$ cat src/rtl/config_pkg.sv
// Shared audio-path configuration: sample width, period counter width and
// the percentage type used by analysis blocks.
package CONFIG;
  localparam int AUDIO_BIT_WIDTH = 16;
  localparam int PERIOD_WIDTH    = 8;

  typedef logic [6:0] percent_t;
endpackage

$ cat src/rtl/period_detector_pkg.sv
// Types and constants private to the period detector and its duty divider.
package period_detector_pkg;
  typedef enum logic [1:0] {
    IDLE,
    MEASURE,
    DIVIDE
  } detector_state_t;

  localparam int unsigned DUTY_SCALE        = 100;
  localparam int unsigned DIVIDE_ITERATIONS = 7;
endpackage

$ cat src/rtl/period_detector_duty_divider.sv
// Serial restoring divider: 7-bit quotient of numerator/denominator, one
// quotient bit per cycle, with an abort that discards the run silently.
module duty_divider
  import period_detector_pkg::*;
#(
  parameter int PERIOD_WIDTH = CONFIG::PERIOD_WIDTH
) (
  input  logic                    clock_50_000_000,
  input  logic                    reset,
  input  logic                    abort,
  input  logic                    start,
  input  logic [PERIOD_WIDTH+6:0] numerator,
  input  logic [PERIOD_WIDTH-1:0] denominator,
  output logic                    busy,
  output logic                    done,
  output CONFIG::percent_t        quotient
);
  localparam int NUM_WIDTH = PERIOD_WIDTH + 7;

  logic [NUM_WIDTH-1:0] remainder;
  logic [NUM_WIDTH-1:0] divisor;
  logic [NUM_WIDTH:0]   trial;
  logic                 fits;
  logic [6:0]           partial;
  logic [6:0]           partial_next;
  logic [2:0]           iterations_left;

  always_comb begin
    trial        = {1'b0, remainder} - {1'b0, divisor};
    fits         = ~trial[NUM_WIDTH];
    partial_next = {partial[5:0], fits};
  end

  // The quotient never exceeds 127 because numerator <= 100*denominator, so
  // the divisor starts aligned at bit 6 and walks down one bit per cycle.
  always_ff @(posedge clock_50_000_000) begin
    if (reset) begin
      busy            <= 1'b0;
      done            <= 1'b0;
      quotient        <= '0;
      remainder       <= '0;
      divisor         <= '0;
      partial         <= '0;
      iterations_left <= '0;
    end else begin
      done <= 1'b0;
      if (abort) begin
        busy <= 1'b0;
      end else if (start) begin
        remainder       <= numerator;
        divisor         <= {1'b0, denominator, 6'b0};
        partial         <= '0;
        iterations_left <= 3'(DIVIDE_ITERATIONS);
        busy            <= 1'b1;
      end else if (busy) begin
        if (fits) remainder <= trial[NUM_WIDTH-1:0];
        divisor         <= divisor >> 1;
        partial         <= partial_next;
        iterations_left <= iterations_left - 3'd1;
        if (iterations_left == 3'd1) begin
          busy     <= 1'b0;
          done     <= 1'b1;
          quotient <= partial_next;
        end
      end
    end
  end

  start_while_idle: assert property (@(posedge clock_50_000_000) disable iff (reset)
    start |-> !busy);

endmodule

$ cat src/rtl/period_detector.sv
// Recovers period (in valid samples) and duty cycle (percent) of an audio
// stream using a hysteretic comparator, edge-to-edge counters and a divider.
module period_detector
  import period_detector_pkg::*;
#(
  parameter int AUDIO_BIT_WIDTH = CONFIG::AUDIO_BIT_WIDTH,
  parameter int PERIOD_WIDTH    = CONFIG::PERIOD_WIDTH,
  parameter int HYSTERESIS      = 16
) (
  input  logic                       clock_50_000_000,
  input  logic                       reset,
  input  logic                       clear,
  input  logic                       sample_valid,
  input  logic [AUDIO_BIT_WIDTH-1:0] sample,
  output logic [PERIOD_WIDTH-1:0]    period,
  output CONFIG::percent_t           duty_cycle,
  output logic                       result_valid,
  output logic                       locked,
  output logic                       overrun
);
  localparam longint SAMPLE_MAX = (longint'(1) << AUDIO_BIT_WIDTH) - 1;
  localparam longint MIDPOINT   = longint'(1) << (AUDIO_BIT_WIDTH - 1);
  localparam longint HIGH_RAW   = MIDPOINT + longint'(HYSTERESIS);
  localparam longint LOW_RAW    = MIDPOINT - longint'(HYSTERESIS);

  localparam logic [AUDIO_BIT_WIDTH-1:0] THRESHOLD_HIGH =
    AUDIO_BIT_WIDTH'((HIGH_RAW > SAMPLE_MAX) ? SAMPLE_MAX : HIGH_RAW);
  localparam logic [AUDIO_BIT_WIDTH-1:0] THRESHOLD_LOW =
    AUDIO_BIT_WIDTH'((LOW_RAW < longint'(0)) ? longint'(0) : LOW_RAW);

  // One below all-ones: the increment that would land on all-ones is the timeout.
  localparam logic [PERIOD_WIDTH-1:0] COUNT_LIMIT = {{(PERIOD_WIDTH-1){1'b1}}, 1'b0};

  detector_state_t           state;
  logic                      level;
  logic                      level_next;
  logic                      rise;
  logic                      timeout;
  logic [PERIOD_WIDTH-1:0]   sample_count;
  logic [PERIOD_WIDTH-1:0]   high_count;
  logic [PERIOD_WIDTH-1:0]   latched_period;
  logic [PERIOD_WIDTH+6:0]   scaled_high;
  logic                      div_start;
  logic                      div_abort;
  logic                      div_busy;
  logic                      div_done;
  CONFIG::percent_t          div_quotient;

  always_comb begin
    level_next = level;
    if (sample_valid) begin
      level_next = level ? (sample >= THRESHOLD_LOW) : (sample >= THRESHOLD_HIGH);
    end
    rise        = sample_valid & ~level & level_next;
    timeout     = sample_valid & ~rise & (state != IDLE) & (sample_count == COUNT_LIMIT);
    div_start   = rise & (state == MEASURE) & ~div_busy & ~clear;
    div_abort   = clear | timeout;
    scaled_high = ({7'b0, high_count} << 6) + ({7'b0, high_count} << 5)
                + ({7'b0, high_count} << 2);
  end

  duty_divider #(
    .PERIOD_WIDTH(PERIOD_WIDTH)
  ) u_duty_divider (
    .clock_50_000_000(clock_50_000_000),
    .reset           (reset),
    .abort           (div_abort),
    .start           (div_start),
    .numerator       (scaled_high),
    .denominator     (sample_count),
    .busy            (div_busy),
    .done            (div_done),
    .quotient        (div_quotient)
  );

  always_ff @(posedge clock_50_000_000) begin
    if (reset) begin
      state          <= IDLE;
      level          <= 1'b0;
      sample_count   <= '0;
      high_count     <= '0;
      latched_period <= '0;
      period         <= '0;
      duty_cycle     <= '0;
      result_valid   <= 1'b0;
      locked         <= 1'b0;
      overrun        <= 1'b0;
    end else begin
      result_valid <= 1'b0;
      overrun      <= 1'b0;
      if (clear) begin
        state        <= IDLE;
        level        <= 1'b0;
        sample_count <= '0;
        high_count   <= '0;
        locked       <= 1'b0;
      end else begin
        level <= level_next;
        if (timeout) begin
          state        <= IDLE;
          sample_count <= '0;
          high_count   <= '0;
          locked       <= 1'b0;
        end else begin
          // Edge handling and divider completion are independent: an edge
          // landing on the completion cycle is both an overrun and a result.
          if (rise) begin
            sample_count <= PERIOD_WIDTH'(1);
            high_count   <= PERIOD_WIDTH'(1);
            unique case (state)
              IDLE:    state <= MEASURE;
              MEASURE: begin
                latched_period <= sample_count;
                state          <= DIVIDE;
              end
              DIVIDE:  overrun <= 1'b1;
              default: state <= IDLE;
            endcase
          end else if (sample_valid && state != IDLE) begin
            sample_count <= sample_count + 1'b1;
            high_count   <= high_count + PERIOD_WIDTH'(level_next);
          end
          if (state == DIVIDE && div_done) begin
            period       <= latched_period;
            duty_cycle   <= div_quotient;
            result_valid <= 1'b1;
            locked       <= 1'b1;
            state        <= MEASURE;
          end
        end
      end
    end
  end

  done_only_in_divide: assert property (@(posedge clock_50_000_000) disable iff (reset)
    div_done |-> state == DIVIDE);
  duty_in_range: assert property (@(posedge clock_50_000_000) disable iff (reset)
    duty_cycle <= CONFIG::percent_t'(DUTY_SCALE));
  result_implies_locked: assert property (@(posedge clock_50_000_000) disable iff (reset)
    result_valid |-> locked);

endmodule

$ cat config.mk
export PLATFORM = ihp-sg13g2
export DESIGN_NAME = period_detector
export DESIGN_NICKNAME = d
export VERILOG_FILES = /design/src/rtl/config_pkg.sv /design/src/rtl/period_detector_pkg.sv /design/src/rtl/period_detector_duty_divider.sv /design/src/rtl/period_detector.sv
export SDC_FILE = /design/constraint.sdc
export NUM_CORES = 1
export LEC_CHECK = 0
export BUFFER_PORTS_ARGS = -buffer_cell sg13g2_buf_2
export CORE_MARGIN = 22
export CORE_UTILIZATION = 56
export CTS_BUF_LIST = sg13g2_buf_16
export DETAILED_ROUTE_END_ITERATION = 8
export PLACE_DENSITY = 0.79
export SLEW_MARGIN = 20
export SYNTH_ARGS = -nofsm -noshare
export SYNTH_HDL_FRONTEND = slang
export SYNTH_SLANG_ARGS = --single-unit
$ cat constraint.sdc
create_clock -name clock_50_000_000 -period 1.88 [get_ports clock_50_000_000]
set_input_delay 0.564 -clock clock_50_000_000 [delete_from_list [all_inputs] [get_ports clock_50_000_000]]
set_output_delay 0.564 -clock clock_50_000_000 [all_outputs]
set_load 0.1 [all_outputs]
==> qor.csv <==
metric;value;unit
Starting Density;0.577;
Clock Pin Slew Worst Setup and Hold Paths;0.02;ns
Ys Warns;1;
Yosys cell types;37;
Num CTS Buffers;17;
sequential area share after synthesis;0.412;
run status;finished, violations left;
initial DRC count;482;
Final Skew;0.0223;ns
gr ovfl total;0;
WP data required;1.98;ns
CTS Root Cell;buf_16;
via-per-instance ratio;6.09;
fillers;859;
total negative slack;-1.05;ns
Gate Count Post-Synth;781;
CTS tree;built;
area grow syn2layout;25.6;%
Critical Path Max Stage Delay;0.20;ns
Max Root-Sink Buffers;2;
Max IR drop VDD;15000;µV
Top Layer Used;Metal5;
number of diodes;0;
CP endpoint kind;register;
Metal3 wire len;8660;µm
number of max-cap violations;0;
Most used DFF post-synth;dfrbpq_1;
Yosys reg bits;92;
Pleak;0.414;µW
min Tclk post-route;1.99;ns
GRT Util Overall;0.0892;
Site Rows;36;
final wirelength;23100;µm
RSZ-0062 raised after global routing;yes;
Metal4 WL post-DR;1700;µm
hpwl dp;17000;µm
Final GP Congestion;0.471;
Slowest cell on crit path;a221oi_1;
Power Density;343;mW/mm²
final net count;1038;
synthesized area;0.0109;mm²
share of cells above drive strength 1;0.124;
syn avg cell area;14.0;µm²
IO Pins;38;
Via Count;6207;
Fin. Hold Viols;0;
initial antenna violation count;0;
vias in the first global route;5718;
Buf/Inv on CP;4;
Final Max Tran Viols;0;
post-layout util;0.725;
I/O Buffers;33;
WL/cell;22.6;µm
core area;0.0189;mm²
Final ANT Viol Nets;0;
CTS sink count;92;
Largest delay share family, worst path;compound AO/OA/AOI/OAI gates;
worst path cell trace;nor2b_2, buf_1, a221oi_1, o21ai_1, and2_1, a221oi_1, or3_1, a221oi_1, buf_2, buf_2, buf_8, nor2_1, a21oi_2, nor3_2;
Slew HR;0.890;
width of the die;184;µm
measured slew at the worst slew-check pin;0.276;ns
# setup viols final;16;
worst hold margin;0.297;ns
Crit Path Max Fanout;5;
crit path kind;reg -> reg;
Metal2 Wirelength;12700;µm
hold_buf cts;0;
Pre-Repair DR Iteration Count;4;
placed instance area;0.0123;mm²
maximum number of pins on one net before global-route repair;17;
CP dominant cell by count;a221oi_1;
fin area;0.0137;mm²
WP data arrival;2.09;ns
failing checks;fanout limit, setup timing;
first-pass GRT wire length;35700;µm
DIE AREA;0.0337;mm²
DRC;0;
final worst-path cycle share;1.06;
H-tree levels;4;
Clock Latency Late Sink;0.22;ns
Die Y;184;µm
pins over their fanout limit;1;
Tapcells;0;
worst min path class;reg -> reg;
final worst slack;-0.113;ns
Setup crit start kind;register;
Max Freq;0.502;GHz
[per-stage QoR]
stage	total power, µW	worst slack, ns	cells
global placement	2790	-0.141	957
detailed placement	2790	-0.326	959
global route	4800	-0.237	1020
CTS	4700	0.000271	1005
finish	4710	-0.113	1020
floorplan	2750	0.0176	872
[worst reg2reg max path: cells and delay by family (launching register included)]
family,cells,stage delay (ns)
buffers and inverters,4,0.39
AO/OA/AOI/OAI,5,0.73
flip-flops,1,0.18
AND/OR/NAND/NOR,5,0.56
[sequential cells by signal, indices dropped and copies added, names as in the netlist, 2 cells and up]
name                            flops
period                              8
sample_count                        8
high_count                          8
duty_cycle                          7
latched_period                      8
u_duty_divider.partial              6
state                               2
u_duty_divider.divisor             14
u_duty_divider.remainder           15
u_duty_divider.quotient             7
u_duty_divider.iterations_left      3
[area by class of cell]
class | instances | area [µm²] | area share
clock buffers | 17 | 771 | 0.0562
clock inverters | 4 | 21.8 | 0.00159
inverters | 27 | 147 | 0.0107
multi-input cells | 593 | 5760 | 0.419
flip-flops and latches | 92 | 4510 | 0.329
tie cells | 92 | 668 | 0.0486
repair buffers | 195 | 1850 | 0.135
[kinds of logic after synthesis]
kind of cell    share of synthesized area
other cells                      0.000664
compound gates                      0.163
buf+inv                            0.0745
xor+xnor                           0.0505
flops                               0.412
simple gates                        0.288
mux                                0.0116
[layout by cell type (no fill, tap or decap), types with 6 or more instances in the layout]
master / count
nand4_1: 13
nand2b_1: 32
a21o_1: 8
nor3_2: 7
nor2_1: 66
xnor2_1: 22
nor3_1: 22
nor2b_1: 18
a21oi_2: 9
or2_1: 8
a21oi_1: 93
buf_16: 17
xor2_1: 16
a221oi_1: 16
nand2_1: 110
tiehi: 92
dfrbpq_1: 90
buf_8: 21
buf_1: 131
mux2_1: 7
and2_1: 12
inv_1: 31
nand2_2: 6
nand3_1: 33
nor4_1: 7
buf_2: 40
o21ai_1: 47
a22oi_1: 7
[power breakdown]
group / internal (µW) / switching, µW
sequential: 2660 / 4.72
combinational: 56.2 / 80.6
clock: 1310 / 595
[cell usage after synthesis, types with 9 or more instances]
cell        n  area, µm²
o21ai_1    47        426
nand3_1    33        299
a21oi_1   101        916
a221oi_1   16        232
nand2b_1   33        299
nor2_1     71        515
nand2_1   116        842
nor4_1      9       98.0
inv_1      27        147
xnor2_1    22        319
nand4_1    13        142
dfrbpq_1   92       4510
and2_1     13        118
buf_1      51        370
a21o_1      9        114
nor3_1     27        245
nor2b_1    19        172
xor2_1     16        232
[per-layer routing]
metal	track usage	vias up
Metal1	-	3096
Metal3	0.116	276
Metal5	0	-
Metal4	0.00803	2
Metal2	0.250	2833
[final timing paths]
check	from	endpoint	slack, ns	depth (start not counted)
worst max-delay path	u_duty_divider.divisor[0]	u_duty_divider.remainder[1]	-0.11	14
worst min-delay path	latched_period[4]	period[4]	0.30	2
worst max register to register	u_duty_divider.divisor[0]	u_duty_divider.remainder[1]	-0.11	14
worst min register to register	latched_period[4]	period[4]	0.30	2
[repair_timing]
| item | in CTS | in global routing |
|---|---|---|
| pin swaps | 8 | 28 |
| resized for setup | 12 | 44 |
| setup buffers | 25 | 17 |
| setup endpoints to repair | 16 | 25 |
(Power assumes the default switching activity.)
